### src/rtl/eth_pkg.sv
// eth_pkg: shared Ethernet RX types, header constants and parser state encoding
package eth_pkg;
  typedef struct packed {
    logic [47:0] src;
    logic [47:0] dst;
  } address;
  localparam logic [47:0] MAC_BCAST = 48'hFFFF_FFFF_FFFF;
  localparam int HDR_BYTES = 12;
  typedef enum logic [1:0] {SYNC, HDR, BODY} rx_parse_state_e;
endpackage

### src/rtl/rx_address_parser.sv
// rx_address_parser: captures dst/src MACs from RX AXI4-Stream frames, strobes good frames
// Optional station-address filtering is compiled in with RX_ADDR_FILTER_EN.
module rx_address_parser
  import eth_pkg::*;
#(
  parameter int          CNT_W     = 16,
  parameter logic [47:0] LOCAL_MAC = 48'h02_00_00_00_00_01
) (
  input  logic             clk,
  input  logic             rst_n,
  input  logic [7:0]       s_axis_tdata,
  input  logic             s_axis_tvalid,
  input  logic             s_axis_tlast,
  input  logic             s_axis_tuser,
  output address           rx_address,
  output logic             address_wr,
  output logic             runt_err,
  output logic             bad_frame,
  output logic             filt_drop,
  output logic [CNT_W-1:0] good_cnt
);
  localparam logic [3:0] LAST_HDR = 4'(HDR_BYTES - 1);
  localparam logic [3:0] DST_END  = 4'(HDR_BYTES / 2);
  rx_parse_state_e state;
  logic [3:0]  cnt;
  logic [47:0] shadow_dst, shadow_src;
  logic        accept;
`ifdef RX_ADDR_FILTER_EN
  function automatic logic addr_ok(input logic [47:0] d);
    return (d == LOCAL_MAC) || (d == MAC_BCAST) || d[40];
  endfunction
  assign accept = addr_ok(shadow_dst);
`else
  logic unused_local_mac;
  assign unused_local_mac = ^LOCAL_MAC;
  assign accept = 1'b1;
  assign filt_drop = 1'b0;
`endif
  wire eof = s_axis_tvalid && s_axis_tlast;
  always_ff @(posedge clk or negedge rst_n) begin
    if (!rst_n) begin
      state      <= SYNC;
      cnt        <= '0;
      shadow_dst <= '0;
      shadow_src <= '0;
      rx_address <= '0;
      address_wr <= 1'b0;
      runt_err   <= 1'b0;
      bad_frame  <= 1'b0;
`ifdef RX_ADDR_FILTER_EN
      filt_drop  <= 1'b0;
`endif
      good_cnt   <= '0;
    end else begin
      address_wr <= 1'b0;
      runt_err   <= 1'b0;
      bad_frame  <= 1'b0;
`ifdef RX_ADDR_FILTER_EN
      filt_drop  <= 1'b0;
`endif
      case (state)
        SYNC: if (!s_axis_tvalid || s_axis_tlast) state <= HDR;
        HDR: if (s_axis_tvalid) begin
          if (cnt < DST_END) shadow_dst <= {shadow_dst[39:0], s_axis_tdata};
          else shadow_src <= {shadow_src[39:0], s_axis_tdata};
          cnt      <= (s_axis_tlast || cnt == LAST_HDR) ? 4'd0 : cnt + 4'd1;
          runt_err <= s_axis_tlast;
          if (!s_axis_tlast && cnt == LAST_HDR) state <= BODY;
        end
        BODY: if (eof) begin
          state     <= HDR;
          bad_frame <= s_axis_tuser;
          // shadow regs are copied on the tlast edge, so a following header cannot corrupt them
          if (!s_axis_tuser && accept) begin
            rx_address <= '{src: shadow_src, dst: shadow_dst};
            address_wr <= 1'b1;
            good_cnt   <= good_cnt + CNT_W'(good_cnt != '1);
          end
`ifdef RX_ADDR_FILTER_EN
          filt_drop <= !s_axis_tuser && !accept;
`endif
        end
        default: state <= SYNC;
      endcase
    end
  end
endmodule

### config.mk
export PLATFORM = ihp-sg13g2
export DESIGN_NAME = rx_address_parser
export DESIGN_NICKNAME = d
export VERILOG_FILES = /design/src/rtl/eth_pkg.sv /design/src/rtl/rx_address_parser.sv
export SDC_FILE = /design/constraint.sdc
export NUM_CORES = 1
export LEC_CHECK = 0
export BUFFER_PORTS_ARGS = -buffer_cell sg13g2_buf_2
export CELL_PAD_IN_SITES_DETAIL_PLACEMENT = 0
export CELL_PAD_IN_SITES_GLOBAL_PLACEMENT = 1
export CORE_MARGIN = 30
export CORE_UTILIZATION = 40
export DETAILED_ROUTE_END_ITERATION = 10
export PLACE_DENSITY = 0.73
export SKIP_CTS_REPAIR_TIMING = 1
export SYNTH_ARGS = -nofsm -noshare
export SYNTH_HDL_FRONTEND = slang
export SYNTH_SLANG_ARGS = --single-unit
### constraint.sdc
create_clock -name clk -period 2.85 [get_ports clk]
set_input_delay 0.57 -clock clk [delete_from_list [all_inputs] [get_ports clk]]
set_output_delay 0.57 -clock clk [all_outputs]
set_load 0.005 [all_outputs]
### ihp-sg13g2_excerpts/config.mk
# Some lines of ihp-sg13g2/config.mk
# The design's config.mk overrides what is set with ?=.
export DONT_USE_CELLS += \
sg13g2_lgcp_1 \
sg13g2_sighold \
sg13g2_slgcp_1 \
sg13g2_dfrbp_2
export IO_PLACER_V ?= Metal2
export IO_PLACER_H ?= Metal3
export CORE_MARGIN ?= 17.5
export PLACE_DENSITY ?= 0.65
export MIN_ROUTING_LAYER    ?= Metal2
export MAX_ROUTING_LAYER    ?= Metal5
### ihp-sg13g2_excerpts/tech.lef
# Some lines of ihp-sg13g2/lef/sg13g2_tech.lef
LAYER Metal1
  TYPE ROUTING ;
  DIRECTION HORIZONTAL ;
  PITCH 0.42 ;
  WIDTH 0.16 ;
END Metal1
LAYER Metal2
  TYPE ROUTING ;
  DIRECTION VERTICAL ;
  PITCH 0.48 ;
  WIDTH 0.20 ;
END Metal2
LAYER Metal3
  TYPE ROUTING ;
  DIRECTION HORIZONTAL ;
  PITCH 0.42 ;
  WIDTH 0.20 ;
END Metal3
LAYER Metal4
  TYPE ROUTING ;
  DIRECTION VERTICAL ;
  PITCH 0.48 ;
  WIDTH 0.20 ;
END Metal4
LAYER Metal5
  TYPE ROUTING ;
  DIRECTION HORIZONTAL ;
  PITCH 0.42 ;
  WIDTH 0.20 ;
END Metal5
# Some lines of ihp-sg13g2/lef/sg13g2_stdcell.lef
SITE CoreSite
  CLASS CORE ;
  SIZE 0.48 BY 3.78 ;
END CoreSite
### ihp-sg13g2_excerpts/setRC.tcl
# Some lines of ihp-sg13g2/setRC.tcl
# kohm/um and pF/um, for estimates until the routed wires are extracted.
set_layer_rc -layer Metal2 -resistance 2.53519E-03 -capacitance 1.69121E-04
set_layer_rc -layer Metal3 -resistance 1.54329E-03 -capacitance 1.82832E-04
set_layer_rc -layer Metal4 -resistance 6.31424E-04 -capacitance 1.66454E-04
set_layer_rc -layer Metal5 -resistance 6.84051E-04 -capacitance 8.57431E-05
set_wire_rc -signal -resistance 2.07259E-03 -capacitance 1.73072E-04
set_wire_rc -clock -resistance 2.48603E-03 -capacitance 1.44812E-04
### ihp-sg13g2_excerpts/cells.lib
/* An excerpt, not the whole library; the values are those that the flow read. It holds, for a
   selection of cell families, the type with the most instances after synthesis of run 1. Some cells
   of the worst setup path after synthesis of run 1 are included. Some of that path's arcs have
   their delay table, with only the index points near the path's slews and loads. Where several
   tables fit an arc's edges, the slowest sets its delay; tables that set no delay on this path are
   left out. The other tables are samples, cut to their first index points. Other cells, attributes
   and tables are omitted. */
/* ihp-sg13g2/lib/sg13g2_stdcell_typ_1p20V_25C.lib */
library (sg13g2_stdcell_typ_1p20V_25C) {
  delay_model : table_lookup;
  capacitive_load_unit (1,pf);
  leakage_power_unit : "1pW";
  time_unit : "1ns";
  voltage_unit : "1V";
  nom_temperature : 25;
  nom_voltage : 1.2;
  operating_conditions (sg13g2_stdcell_typ_1p20V_25C) {
    process : 1;
    temperature : 25;
    voltage : 1.2;
  }
  power_lut_template (POWER_7x7ds1) {
    variable_1 : input_transition_time;
    variable_2 : total_output_net_capacitance;
  }
  lu_table_template (TIMING_DELAY_7x7ds1) {
    variable_1 : input_net_transition;
    variable_2 : total_output_net_capacitance;
  }
  power_lut_template (passive_POWER_7x1ds1) {
    variable_1 : input_transition_time;
  }
  cell (sg13g2_buf_2) {
    area : 9.072;
    cell_leakage_power : 181.545;
    pin (X) {
      direction : "output";
      function : "A";
      max_capacitance : 0.6;
    }
    pin (A) {
      direction : "input";
      capacitance : 0.00261926;
    }
  }
  cell (sg13g2_dfrbpq_1) {
    area : 48.9888;
    cell_leakage_power : 510.516;
    pin (Q) {
      direction : "output";
      function : "IQ";
      max_capacitance : 0.3;
    }
    pin (CLK) {
      direction : "input";
      capacitance : 0.00276968;
      internal_power () {
        rise_power (passive_POWER_7x1ds1) {
          index_1 ("0.0186, 0.0966, 0.174");
          values ( \
            "0.0110468, 0.0106605, 0.0106869" \
          );
        }
      }
    }
    pin (D) {
      direction : "input";
      capacitance : 0.00141962;
    }
    pin (RESET_B) {
      direction : "input";
      capacitance : 0.00508666;
    }
    ff (IQ,IQN) {
      clear : "RESET_B'";
      clocked_on : "CLK";
      next_state : "D";
    }
  }
  cell (sg13g2_mux2_1) {
    area : 18.144;
    cell_leakage_power : 246.339;
    pin (X) {
      direction : "output";
      function : "(!S*A0)+(S*A1)";
      max_capacitance : 0.3;
      internal_power () {
        related_pin : "S";
        rise_power (POWER_7x7ds1) {
          index_1 ("0.0186, 0.0966, 0.174");
          index_2 ("0.001, 0.0234, 0.039");
          values ( \
            "0.00907677, 0.00945737, 0.00948487", \
            "0.00898543, 0.00934673, 0.00940513", \
            "0.00895423, 0.00924473, 0.00930633" \
          );
        }
      }
    }
    pin (A0) {
      direction : "input";
      capacitance : 0.00278055;
    }
    pin (A1) {
      direction : "input";
      capacitance : 0.00288461;
    }
    pin (S) {
      direction : "input";
      capacitance : 0.00505031;
    }
  }
  cell (sg13g2_nand2_1) {
    area : 7.2576;
    cell_leakage_power : 81.2456;
    pin (Y) {
      direction : "output";
      function : "!(A*B)";
      max_capacitance : 0.3;
      timing () {
        related_pin : "B";
        timing_sense : negative_unate;
        timing_type : combinational;
        cell_fall (TIMING_DELAY_7x7ds1) {
          index_1 ("0.174, 0.3294, 0.6408");
          index_2 ("0.001, 0.0234, 0.039");
          values ( \
            "0.0739712, 0.196359, 0.264002", \
            "0.0923331, 0.247586, 0.323694", \
            "0.116725, 0.327295, 0.421046" \
          );
        }
      }
    }
    pin (A) {
      direction : "input";
      capacitance : 0.00288593;
    }
    pin (B) {
      direction : "input";
      capacitance : 0.00297812;
    }
  }
  cell (sg13g2_nand3b_1) {
    area : 12.7008;
    pin (Y) {
      direction : "output";
      function : "!(!A_N*B*C)";
      max_capacitance : 0.3;
      timing () {
        related_pin : "A_N";
        timing_sense : positive_unate;
        timing_type : combinational;
        cell_fall (TIMING_DELAY_7x7ds1) {
          index_1 ("0.0186, 0.0966");
          index_2 ("0.001, 0.0234");
          values ( \
            "0.0761481, 0.214057", \
            "0.107709, 0.245637" \
          );
        }
      }
    }
    pin (A_N) {
      direction : "input";
      capacitance : 0.00222256;
    }
    pin (B) {
      direction : "input";
      capacitance : 0.00297309;
    }
    pin (C) {
      direction : "input";
      capacitance : 0.00298984;
    }
  }
  cell (sg13g2_nor3_1) {
    area : 9.072;
    pin (Y) {
      direction : "output";
      function : "!(A+B+C)";
      max_capacitance : 0.3;
      timing () {
        related_pin : "B";
        timing_sense : negative_unate;
        timing_type : combinational;
        cell_rise (TIMING_DELAY_7x7ds1) {
          index_1 ("0.0186, 0.0966");
          index_2 ("0.001, 0.0234");
          values ( \
            "0.0713288, 0.270165", \
            "0.0964829, 0.298894" \
          );
        }
      }
    }
    pin (A) {
      direction : "input";
      capacitance : 0.00301098;
    }
    pin (B) {
      direction : "input";
      capacitance : 0.00302226;
    }
    pin (C) {
      direction : "input";
      capacitance : 0.00289876;
    }
  }
  cell (sg13g2_or4_1) {
    area : 14.5152;
    pin (X) {
      direction : "output";
      function : "(A+B+C+D)";
      max_capacitance : 0.3;
      timing () {
        related_pin : "C";
        timing_sense : positive_unate;
        timing_type : combinational;
        cell_fall (TIMING_DELAY_7x7ds1) {
          index_1 ("0.0186, 0.0966");
          index_2 ("0.001, 0.0234");
          values ( \
            "0.166238, 0.252877", \
            "0.191865, 0.279143" \
          );
        }
      }
    }
    pin (A) {
      direction : "input";
      capacitance : 0.00258785;
    }
    pin (B) {
      direction : "input";
      capacitance : 0.00249715;
    }
    pin (C) {
      direction : "input";
      capacitance : 0.00246439;
    }
    pin (D) {
      direction : "input";
      capacitance : 0.00238229;
    }
  }
  cell (sg13g2_xnor2_1) {
    area : 14.5152;
    pin (Y) {
      direction : "output";
      function : "!(A^B)";
      max_capacitance : 0.3;
      timing () {
        related_pin : "B";
        timing_sense : positive_unate;
        timing_type : combinational;
        when : "A";
        cell_fall (TIMING_DELAY_7x7ds1) {
          index_1 ("0.0186, 0.0966");
          index_2 ("0.001, 0.0234, 0.039");
          values ( \
            "0.0719399, 0.16319, 0.226812", \
            "0.103958, 0.197621, 0.261463" \
          );
        }
      }
    }
    pin (A) {
      direction : "input";
      capacitance : 0.00562179;
    }
    pin (B) {
      direction : "input";
      capacitance : 0.00508831;
    }
  }
}
# Word-level counts from Yosys, hierarchy flattened
# Cells that the tools add are included.
[totals]
reg_bits = 217
input_bits = 13
[classes]
n_addsub = 2
order_cmp = 1
eq_ne = 8
muxes = 13
bitwise_logic = 2
n_reduce_logical = 12
[ops]
columns = ["cell", "count"]
rows = [
  ["16-bit by 1-bit adder with 16-bit output", 1],
  ["16-bit != test, second input constant", 1],
  ["3-bit AND reduction", 3],
  ["2-bit two-way mux", 4],
  ["2-bit != test, second input constant", 4],
  ["1-bit two-way mux", 7],
  ["2-bit case mux with 3 select lines", 1],
  ["4-bit by 1-bit adder with 4-bit output, second input constant", 1],
  ["4-bit equality test, second input constant", 1],
  ["4-bit by 3-bit < comparator with 1-bit output, second input constant", 1],
  ["4-bit two-way mux", 1],
  ["4-bit AND reduction", 1],
  ["2-bit by 1-bit equality test with 1-bit output, second input constant", 1],
  ["2-bit equality test, second input constant", 1],
  ["1-bit logical AND", 2],
  ["1-bit logical NOT", 2],
  ["2-bit logical NOT", 1],
  ["1-bit logical OR", 2],
  ["1-bit NOT", 2],
  ["2-bit AND reduction", 1],
]

# Longest topological paths before layout
# Gate-level depths: netlist of run 1.
[logic_depth]
depth_word = 5
ltp_mapped = 7
ltp_nobuf = 5

# Worst setup path before layout of run 1
# Ideal clock, no wire load.
[synth_timing]
path_kind = "input-to-reg"
from = "in s_axis_tuser"
to = "reg good_cnt[9]"
t_arrival_ps = 1268
setup_slack_ps = 1458
path_stages = 5
n_path_buf = 0
path_cell_list = "nand3b_1 -> or4_1 -> nor3_1 -> nand2_1 -> xnor2_1"
[synth_between]
elab_chain_len = 2
[synth_rtl]
columns = ["item", "line", "text"]
rows = [
  ["from (decl)", "rx_address_parser.sv:14", "input logic s_axis_tuser,"],
  ["1-bit NOT (no source line)", "n/a", ""],
  ["3-bit AND reduction (no source line)", "n/a", ""],
  ["to (signal assigned)", "rx_address_parser.sv:77", "good_cnt <= good_cnt + CNT_W'(good_cnt != '1);"],
  ["to (decl)", "rx_address_parser.sv:20", "output logic [CNT_W-1:0] good_cnt"],
]
# No other way between the ends.
# A chain may end at the register's enable or synchronous reset.

# Worst setup path after layout of run 1
[layout_timing]
from = "in s_axis_tvalid"
to = "reg rx_address[53] (netlist bit)"
[layout_between]
elab_chain_len = 2
[layout_rtl]
columns = ["item", "line", "text"]
rows = [
  ["from (decl)", "rx_address_parser.sv:12", "input logic s_axis_tvalid,"],
  ["1-bit logical AND", "rx_address_parser.sv:39", "wire eof = s_axis_tvalid && s_axis_tlast;"],
  ["3-bit AND reduction (no source line)", "n/a", ""],
  ["to (signal assigned)", "rx_address_parser.sv:75", "rx_address <= '{src: shadow_src, dst: shadow_dst};"],
  ["to (decl)", "rx_address_parser.sv:15", "output address rx_address,"],
]
# No other way between the ends.

# The excerpt's cells in the synthesized netlist of run 1
[synth_cell_usage]
columns = ["cell_type", "count", "total_area_um2"]
rows = [
  ["dfrbpq_1", 217, 10630.6],
  ["mux2_1", 193, 3501.8],
  ["buf_2", 12, 108.9],
  ["nand2_1", 12, 87.1],
  ["xnor2_1", 6, 87.1],
  ["nor3_1", 6, 54.4],
  ["or4_1", 1, 14.5],
  ["nand3b_1", 1, 12.7],
  ["other types (24)", 73, 830.9],
  ["all cells", 521, 15328.0],
]

# Cell delays on the worst setup path before layout of run 1
# Ideal clock, no wire load.
[synth_path_start]
path_kind = "input-to-reg"
input_arrival_ns = 0.5700
[synth_path_arcs]
columns = ["cell_type", "arc", "edge_in_out", "input_transition_ns", "load_pF", "arc_delay_ns"]
rows = [
  ["nand3b_1", "A_N -> Y", "fall -> fall", 0.0000, 0.0047, 0.0915],
  ["or4_1", "C -> X", "fall -> fall", 0.0706, 0.0142, 0.2347],
  ["nor3_1", "B -> Y", "fall -> rise", 0.0779, 0.0113, 0.1834],
  ["nand2_1", "B -> Y", "rise -> fall", 0.1843, 0.0051, 0.0978],
  ["xnor2_1", "B -> Y", "fall -> fall", 0.0606, 0.0014, 0.0909],
]
[synth_capture]
t_arrival_ns = 1.2683
required_time_ns = 2.7261
setup_slack_ns = 1.4578

==> results of run 1 <==
==> stage by stage <==
step                util (%)  instance area [um2]  hold slack (ns)  instances  setup WS, ns
finish                 48.19                18150           0.3058        731         1.084
detailed placement     44.37                16710           0.2974        696        0.7233
floorplan                  -                15330           0.2780        521         1.458
global route           48.19                18150           0.3212        731        0.9589
global placement       44.37                16710           0.2889        696        0.7864
CTS                    48.19                18150           0.3079        731         1.034
==> metal layers <==
layer	global-route usage [%]	part of all wire (%)	up-vias
Metal1	-	-	2431
Metal2	13.06	55	2133
Metal3	8.694	45	20
Metal4	0	0.45	0
Metal5	0	0	-
==> worst max-delay path: stages <==
cell	delay [ns]
sg13g2_buf_2	0.08
sg13g2_nand2_2	0.09
sg13g2_nor3_1	0.48
sg13g2_buf_4	0.29
sg13g2_buf_1	0.22
sg13g2_mux2_1	0.21
==> final cells by class <==
type | instances | share of cell area, %
clock buffer | 34 | 7.898
clock inverter | 1 | 0.02999
inverter | 5 | 0.1500
multi-input combinational | 274 | 23.78
sequential | 217 | 58.58
tie | 1 | 0.03999
timing repair buffer | 199 | 9.528
==> how the worst max path moves through the flow <==
stage	end	slack, ns
global placement	rx_address[84]	0.79
floorplan	good_cnt[9]	1.46
detailed placement	rx_address[48]	0.72
global route	rx_address[53]	0.96
CTS	rx_address[48]	1.03
finish	rx_address[53]	1.08
==> sequential cells by signal, indices dropped and copies added (netlist names) <==
register    flops
good_cnt       16
runt_err        1
state           2
shadow_dst     48
rx_address     96
shadow_src     48
cnt             4
bad_frame       1
address_wr      1
==> cells by family after synthesis <==
| group | Yosys count | share of synthesized area (%) |
|---|---|---|
| compound gates | 13 | 0.9110 |
| flops | 217 | 69.35 |
| xor+xnor | 10 | 0.9470 |
| other cells | 1 | 0.04735 |
| buf+inv | 29 | 2.450 |
| simple gates | 58 | 3.445 |
| mux | 193 | 22.85 |
==> cells in the mapped netlist (2+ instances only) <==
master	n	share of area (%)
sg13g2_a21o_1	2	0.17
sg13g2_nor2b_1	3	0.18
sg13g2_nor3_1	6	0.36
sg13g2_inv_1	5	0.18
sg13g2_buf_4	3	0.28
sg13g2_buf_2	12	0.71
sg13g2_nand3_1	7	0.41
sg13g2_a22oi_1	2	0.14
sg13g2_xor2_1	4	0.38
sg13g2_nor2_1	11	0.52
sg13g2_buf_8	8	1.2
sg13g2_nand2_1	12	0.57
sg13g2_nand2_2	2	0.14
sg13g2_nand4_1	4	0.28
sg13g2_and2_1	2	0.12
sg13g2_a21oi_1	3	0.18
sg13g2_o21ai_1	4	0.24
sg13g2_dfrbpq_1	217	69
sg13g2_a21oi_2	2	0.19
sg13g2_or3_1	2	0.17
sg13g2_nand2b_1	2	0.12
sg13g2_mux2_1	193	23
sg13g2_xnor2_1	6	0.57
==> layout by cell type, fill, tap and decap left out <==
cell type	Yosys	layout
sg13g2_nand2_1	12	12
sg13g2_buf_4	3	3
sg13g2_or2_1	1	1
sg13g2_nor3_1	6	6
sg13g2_nor3_2	1	1
sg13g2_xor2_1	4	4
sg13g2_nand4_1	4	4
sg13g2_tielo	1	1
sg13g2_buf_2	12	145
sg13g2_nand3b_1	1	1
sg13g2_nand2b_1	2	2
sg13g2_buf_16	0	29
sg13g2_mux2_1	193	193
sg13g2_a21oi_1	3	3
sg13g2_inv_1	5	6
sg13g2_or3_1	2	2
sg13g2_xnor2_1	6	6
sg13g2_nor2_1	11	11
sg13g2_nor2_2	1	1
sg13g2_and2_1	2	2
sg13g2_buf_8	8	5
sg13g2_nor2b_1	3	3
sg13g2_dfrbpq_1	217	217
sg13g2_a21o_1	2	2
sg13g2_buf_1	1	51
sg13g2_or4_1	1	1
sg13g2_nand2_2	2	2
sg13g2_a22oi_1	2	2
sg13g2_o21ai_1	4	4
sg13g2_nand3_1	7	7
sg13g2_nor4_1	1	1
sg13g2_a21oi_2	2	2
sg13g2_nand2b_2	1	1
==> power groups by stage <==
stage          Combinational, uW  Sequential (uW)  Clock, uW
2_1_floorplan                169             4570          0
3_3_place_gp                 229             4630          0
3_5_place_dp                 235             4640          0
4_1_cts                      237             4600       2470
5_1_grt                      258             4630       2560
6_report                     235             4590       2430
==> results.md, run 1 <==
## Outcome
- **run status** finished clean

## Placed design
- **DPL Wire Length** 20.80 mm
- **weighted congestion reported at the end of routability-driven placement** 0.5222
- **Port Buffers** 127

## Floorplanning
- **x dimension of the die** 255.8 um
- **core outline area** 37660 um2
- **number of well-tap cells placed** 0
- **number of rows created at floorplan** 51
- **vertical die dimension** 255.8 um
- **Ports** 129
- **Initial Utilization** 40.70%
- **full die area** 65410 um2

## Synth
- **unique cell type count in the Yosys netlist** 32
- **average footprint of a synthesized cell** 29.42 um2
- **number of synthesized register bits** 217
- **dominant register cell in the synthesized netlist** sg13g2_dfrbpq_1
- **Mapped Nets** 534
- **post-synthesis instance area** 15330 um2
- **count of mapped cells out of synthesis** 521
- **number of warning messages in the yosys log** 1
- **sequential share of the synthesized area** 69.35%

## Power
- **clock network fraction of design power** 33.5%
- **post-layout power** 7259 uW
- **Comb power frac** 3.2%
- **internal cell power** 6205 uW
- **total power divided by cell area** 400.0 nW/um2
- **sequential power share** 63.3%
- **switching share of power** 14.49%
- **maximum ir drop on the vdd rail** 3.397 mV
- **Switch Pwr** 1052 uW
- **leakage dissipation** 1.355 uW

## CTS
- **Clock Tree Buf Depth** 3
- **clock latency on the worst-skew pair** 0.30 ns
- **H-tree Lvls** 2
- **CTS Buf Count** 33
- **clock slew seen by the registers of the worst setup and hold paths** 0.03 ns
- **clock tree from TritonCTS** built
- **sink count of the clock tree** 217
- **cell at the root of the clock tree** sg13g2_buf_8

## Drt
- **Antenna Nets Post-Route** 0
- **Residual DRC** 0
- **mean number of vias per cell** 6.271
- **drt wl/cell** 36.30 um
- **number of vias after detailed routing** 4584
- **Detailed Routing Iterations Pass 1** 4
- **overall routed net length** 26.54 mm
- **WL Metal4** 120 um
- **Metal3 routed wirelength** 11.81 mm
- **DRC violation total after the first TritonRoute iteration** 137
- **Metal2 WL** 14.60 mm

## Timing
- **worst-margin pin slew** 0.5766 ns
- **largest clock skew in the final design** 0.007733 ns
- **final worst path period share** 61.96%
- **max-slew headroom at the worst pin** 77.00%
- **maximum achievable frequency** 566.3 MHz
- **final worst path period need** 1.766 ns
- **max-fanout violation count** 0
- **Final Hold Fails** 0
- **Final Max Tran Viols** 0
- **total of endpoints with negative setup slack in the final report** 0
- **unrepaired setup endpoints after global routing** false
- **Post-Route Setup TNS** 0 ns

## Finish
- **layout cell share with drive strength beyond 1** 25.85%
- **antenna diode count** 0
- **net count of the finished layout** 744
- **filler cell count in the final layout** 2024
- **area growth from synthesis to final layout** 18.39%
- **multi-input combinational cell area** 4315 um2
- **footprint of the flip-flops and latches** 10630 um2

## Setup path
- **slack of the worst reg-to-reg path** 1.21 ns
- **Crit Reg-Reg Startpoint** state[0]
- **RR Endpoint** rx_address[53]
- **crit start category** primary input
- **worst path arrival time** 1.93 ns
- **crit path capture type** register
- **Req. time, crit path** 3.02 ns
- **largest fanout on the critical path** 8
- **crit path kind** primary input to register
- **launching element of the worst setup path** s_axis_tvalid
- **depth of the worst register-to-register path** 5

## Global route
- **largest net degree at the start of global routing** 9
- **number of global-route vias before repair** 5171
- **initial antenna violation count** 0
- **total routing usage reported by global routing** 5.335%
- **remaining global-route overflow** 0
- **first-pass GRT wire length** 39.90 mm

## Worst hold path
- **Worst Hold Path Cells** 1
- **path category of the worst min-delay check** register to register
- **endpoint with the worst hold slack** good_cnt[13]
- **HP Start** good_cnt[13]

## Run
- **max-capacitance violation count** 0

Note: power is estimated with default switching activity, not from simulation.
==> inputs of run 2 (changes only) <==
- PLACE_DENSITY: 0.73 -> 0.76
- clock period: 2.85 -> 1.6 ns (I/O delays scaled with it)
==> run 2 against run 1 <==
Compared with the run above: clock-buffer cell count is the same; largest cell class unchanged; clock power grew 78%; utilization grew 0.47 points; critical path depth is the same; worst hold slack lost 0.11 ns; wire length grew 1.4%; die area is the same; combinational power grew 83%; first-iteration DRC count grew 18%; final cell count grew 1.4%.
==> results.md, run 2 (same netlist as run 1, synthesis figures left out) <==
## Setup path
- **cell class contributing the biggest share of worst-path delay** simple AND/OR/NAND/NOR gates
- **worst path arrival time** 1.54 ns
- **worst-path cell with the longest stage delay** sg13g2_buf_1
- **slack of the worst reg-to-reg path** 0.23 ns
- **crit path kind** register to register
- **Req. time, crit path** 1.78 ns
- **crit path capture type** register
- **cell with the most instances on the worst path** sg13g2_nor2b_1
- **highest cell delay on the worst timing path** 0.23 ns
- **crit start category** register
- **Critical path buffers and inverters** 2
- **sequence of cells on the critical path** nor2b_1 -> nand2_2 -> nor2b_1 -> buf_2 -> buf_1 -> mux2_1
- **largest fanout on the critical path** 8

## Finish
- **largest reg by FF count** rx_address
- **most common library cell in the layout ignoring fill and taps** sg13g2_dfrbpq_1
- **antenna diode count** 0
- **net count of the finished layout** 754
- **most frequent cells in the layout** 217 x sg13g2_dfrbpq_1, 193 x sg13g2_mux2_1, 144 x sg13g2_buf_2
- **biggest regs** rx_address: 96 flops, shadow_dst: 48 flops, shadow_src: 48 flops
- **Final Non-Filler Cells** 741
- **layout cell share with drive strength beyond 1** 26.32%
- **area growth from synthesis to final layout** 19.54%
- **number of flip-flops in the largest register** 96

## Worst hold path
- **path category of the worst min-delay check** primary input to register

## Global route
- **first-pass GRT wire length** 40.20 mm
- **total routing usage reported by global routing** 5.375%
- **initial antenna violation count** 0
- **remaining global-route overflow** 0
- **number of global-route vias before repair** 5213
- **largest net degree at the start of global routing** 9

## Timing
- **Post-Route Setup TNS** 0 ns
- **Final Hold Fails** 0
- **max-slew headroom at the worst pin** 88.35%
- **largest clock skew in the final design** 0.006859 ns
- **maximum achievable frequency** 731.1 MHz
- **worst-margin pin slew** 0.2921 ns
- **final worst path period need** 1.368 ns
- **total of endpoints with negative setup slack in the final report** 0
- **max-fanout violation count** 0
- **Worst Hold Margin** 0.1961 ns
- **final setup slack of the worst path** 0.2321 ns
- **Final Max Tran Viols** 0
- **final worst path period share** 85.49%
- **unrepaired setup endpoints after global routing** false

## Placed design
- **placed cells** 706
- **DPL Wire Length** 21.08 mm
- **worst setup slack before clock tree synthesis** 0.1109 ns
- **Port Buffers** 127
- **weighted congestion reported at the end of routability-driven placement** 0.5244

## Power
- **maximum ir drop on the vdd rail** 7.648 mV
- **total power divided by cell area** 706.5 nW/um2
- **leakage dissipation** 1.356 uW

## Floorplanning
- **x dimension of the die** 255.8 um
- **number of rows created at floorplan** 51
- **full die area** 65410 um2
- **vertical die dimension** 255.8 um
- **core outline area** 37660 um2
- **Ports** 129
- **Initial Utilization** 40.70%
- **number of well-tap cells placed** 0

## Drt
- **mean number of vias per cell** 6.194
- **drt wl/cell** 36.30 um
- **Detailed Routing Iterations Pass 1** 4
- **number of vias after detailed routing** 4590
- **Residual DRC** 0
- **Antenna Nets Post-Route** 0
- **DRC violation total after the first TritonRoute iteration** 162
- **overall routed net length** 26.90 mm

## Run
- **max-capacitance violation count** 0

## CTS
- **clock slew seen by the registers of the worst setup and hold paths** 0.03 ns
- **Clock Tree Buf Depth** 3
- **cell at the root of the clock tree** sg13g2_buf_8
- **CTS Buf Count** 33
- **clock tree from TritonCTS** built
- **H-tree Lvls** 2
- **clock latency on the worst-skew pair** 0.29 ns
- **sink count of the clock tree** 217

## Outcome
- **run status** finished clean

-- run 2: layout make-up --
class | count | area, um2
Sequential cell | 217 | 10630
Timing Repair Buffer | 209 | 1905
Multi-Input combinational cell | 274 | 4315
Clock inverter | 1 | 5.443
Inverter | 5 | 27.22
Tie cell | 1 | 7.258
Fill cell | 1977 | 19340
Clock buffer | 34 | 1433
-- run 2: power by group --
| part | total (uW) | internal (uW) | switching (uW) |
|---|---|---|---|
| Sequential | 8180 | 7940 | 243 |
| Clock | 4330 | 2850 | 1480 |
| Combinational | 431 | 273 | 158 |
| Total | 12900 | 11100 | 1880 |
-- run 2: per-stage QoR --
step	util [%]	cell area, um2	total power (uW)
2_1_floorplan	-	15330	8441
3_3_place_gp	44.83	16880	8668
3_5_place_dp	44.83	16880	8693
4_1_cts	48.65	18320	13030
5_1_grt	48.65	18320	13290
6_report	48.65	18320	12950
-- run 2: layer usage --
metal / wire length, um / track usage, % / up-vias
Metal3: 11730 / 8.491 / 21
Metal1: - / - / 2458
Metal5: 0 / 0 / -
Metal4: 426 / 0.2046 / 0
Metal2: 14740 / 13.30 / 2111
-- run 2: final timing paths --
check,start,end,cells after the start
max reg2reg,state[0],shadow_dst[37],6
min,s_axis_tuser,bad_frame,3
min in group asynchronous,rst_n,shadow_src[30],2
min reg2reg,good_cnt[14],good_cnt[14],1
max in group asynchronous,rst_n,good_cnt[5],4
max,state[0],shadow_dst[37],6
-- run 2: tightest hold or removal path, stage by stage --
cell	delay [ns]
sg13g2_buf_2	0.07
sg13g2_inv_1	0.03
sg13g2_nor3_1	0.04
==> inputs of run 3 (changes only) <==
- REMOVE_ABC_BUFFERS: default -> 1
==> run 3 against run 2 <==
Compared with the run above: global-route usage decreased by 0.15 points; worst hold slack improved by 0.0082 ns; sequential power about the same; via count decreased by 0.20%; total power about the same; fmax increased by 1.9%; non-clock buffer count increased by 6; flip-flop and latch count unchanged; utilization increased by 0.11 points; first-iteration DRC count increased by 0.62%; worst setup slack improved by 0.026 ns.
==> results.md, run 3 (same netlist as run 1, synthesis figures left out) <==
## CTS
- **Clock Tree Buf Depth** 3
- **CTS Buf Count** 33
- **H-tree Lvls** 2
- **clock tree from TritonCTS** built
- **clock slew seen by the registers of the worst setup and hold paths** 0.03 ns
- **cell at the root of the clock tree** sg13g2_buf_8
- **sink count of the clock tree** 217
- **clock latency on the worst-skew pair** 0.29 ns

## Setup path
- **Critical path buffers and inverters** 3
- **sequence of cells on the critical path** nor2b_1 -> nand2_2 -> nor2b_1 -> buf_8 -> buf_2 -> buf_2 -> mux2_1
- **highest cell delay on the worst timing path** 0.20 ns
- **crit path capture type** register
- **largest fanout on the critical path** 8
- **cell class contributing the biggest share of worst-path delay** simple AND/OR/NAND/NOR gates
- **worst-path cell with the longest stage delay** sg13g2_dfrbpq_1
- **Req. time, crit path** 1.78 ns
- **crit path kind** register to register
- **worst path arrival time** 1.52 ns
- **crit start category** register

## Floorplanning
- **Initial Utilization** 40.70%
- **x dimension of the die** 255.8 um
- **full die area** 65410 um2
- **vertical die dimension** 255.8 um
- **number of rows created at floorplan** 51
- **Ports** 129
- **number of well-tap cells placed** 0
- **core outline area** 37660 um2

## Finish
- **most frequent cells in the layout** 217 x sg13g2_dfrbpq_1, 193 x sg13g2_mux2_1, 137 x sg13g2_buf_2
- **net count of the finished layout** 760
- **filler cell count in the final layout** 1989
- **largest reg by FF count** rx_address
- **most common library cell in the layout ignoring fill and taps** sg13g2_dfrbpq_1
- **footprint of the flip-flops and latches** 10630 um2
- **Final Non-Filler Cells** 747
- **antenna diode count** 0
- **number of flip-flops in the largest register** 96
- **biggest regs** rx_address: 96 flops, shadow_dst: 48 flops, shadow_src: 48 flops
- **multi-input combinational cell area** 4315 um2
- **Finished Cell Area** 18360 um2
- **area growth from synthesis to final layout** 19.80%
- **layout cell share with drive strength beyond 1** 25.17%

## Drt
- **Antenna Nets Post-Route** 0
- **WL Metal4** 36 um
- **Detailed Routing Iterations Pass 1** 4
- **DRC violation total after the first TritonRoute iteration** 163
- **mean number of vias per cell** 6.133
- **overall routed net length** 25.97 mm
- **Residual DRC** 0
- **Metal3 routed wirelength** 12.86 mm
- **number of vias after detailed routing** 4581
- **Metal2 WL** 13.08 mm
- **drt wl/cell** 34.77 um

## Power
- **Switch Pwr** 1874 uW
- **maximum ir drop on the vdd rail** 21.78 mV
- **clock network fraction of design power** 33.5%
- **Comb power frac** 3.4%
- **switching share of power** 14.48%
- **sequential power share** 63.1%
- **total power divided by cell area** 704.8 nW/um2
- **internal cell power** 11070 uW
- **leakage dissipation** 1.352 uW

## Timing
- **max-fanout violation count** 0
- **largest clock skew in the final design** 0.004548 ns
- **Final Max Tran Viols** 0
- **Final Hold Fails** 0
- **total of endpoints with negative setup slack in the final report** 0
- **unrepaired setup endpoints after global routing** false
- **worst-margin pin slew** 0.2749 ns
- **max-slew headroom at the worst pin** 89.04%
- **final worst path period share** 83.88%
- **final worst path period need** 1.342 ns
- **maximum achievable frequency** 745.1 MHz

## Global route
- **remaining global-route overflow** 0
- **largest net degree at the start of global routing** 9
- **first-pass GRT wire length** 39.81 mm
- **number of global-route vias before repair** 5353
- **total routing usage reported by global routing** 5.228%
- **initial antenna violation count** 0

## Placed design
- **weighted congestion reported at the end of routability-driven placement** 0.5568
- **Port Buffers** 127
- **Placed Instance Area** 16920 um2
- **placed cells** 712
- **DPL Wire Length** 20.34 mm

## Worst hold path
- **path category of the worst min-delay check** primary input to register

## Outcome
- **run status** finished clean

## Run
- **max-capacitance violation count** 0

run 3: power by group through the flow:
stage               registers, uW  logic (uW)  clock network [uW]
global placement             8220         434                   0
CTS                          8180         447                4400
finish                       8170         439                4340
floorplan                    8140         306                   0
global route                 8220         484                4590
detailed placement           8240         445                   0
run 3: metrics by stage:
step	util [%]	total power (uW)	hold WS (ns)	setup TNS [ns]	setup slack, ns
after floorplan	-	8445	0.2780	-435.69	-4.057
after global routing	48.76	13290	0.1982	0	0.1405
after global placement	44.94	8656	0.2836	0	0.2118
after CTS	48.76	13030	0.1891	0	0.2457
final	48.76	12940	0.2043	0	0.2579
after detailed placement	44.94	8681	0.3001	0	0.1324
run 3: layer usage:
metal   GRT usage (%)  share of wire, %  vias up
Metal2          11.79                50     2095
Metal1              -                 -     2475
Metal4              0              0.14        0
Metal3          9.319                50       11
Metal5              0                 0        -
run 3: area by class of cell:
class	count	area share (%)
clock buffer	34	7.806
clock inverter	1	0.02964
inverter	5	0.1482
multi-input combinational	274	23.50
sequential	217	57.89
tie	1	0.03952
timing repair buffer	215	10.59
run 3: worst paths after layout:
| path | from | end | slack (ns) | depth (start not counted) |
|---|---|---|---|---|
| max | state[0] | shadow_dst[3] | 0.26 | 7 |
| min | s_axis_tuser | bad_frame | 0.20 | 3 |
| max reg2reg | state[0] | shadow_dst[3] | 0.26 | 7 |
| min reg2reg | good_cnt[14] | good_cnt[14] | 0.30 | 1 |
| max in group asynchronous | rst_n | rx_address[27] | 0.77 | 3 |
| min in group asynchronous | rst_n | shadow_dst[25] | 0.31 | 1 |
run 3: worst register-to-register path: cells and delay by family (launching register included):
family | cells | stage delay, ns
DFF | 1 | 0.20
buffers and inverters | 3 | 0.42
and+or+nand+nor | 3 | 0.42
muxes | 1 | 0.19
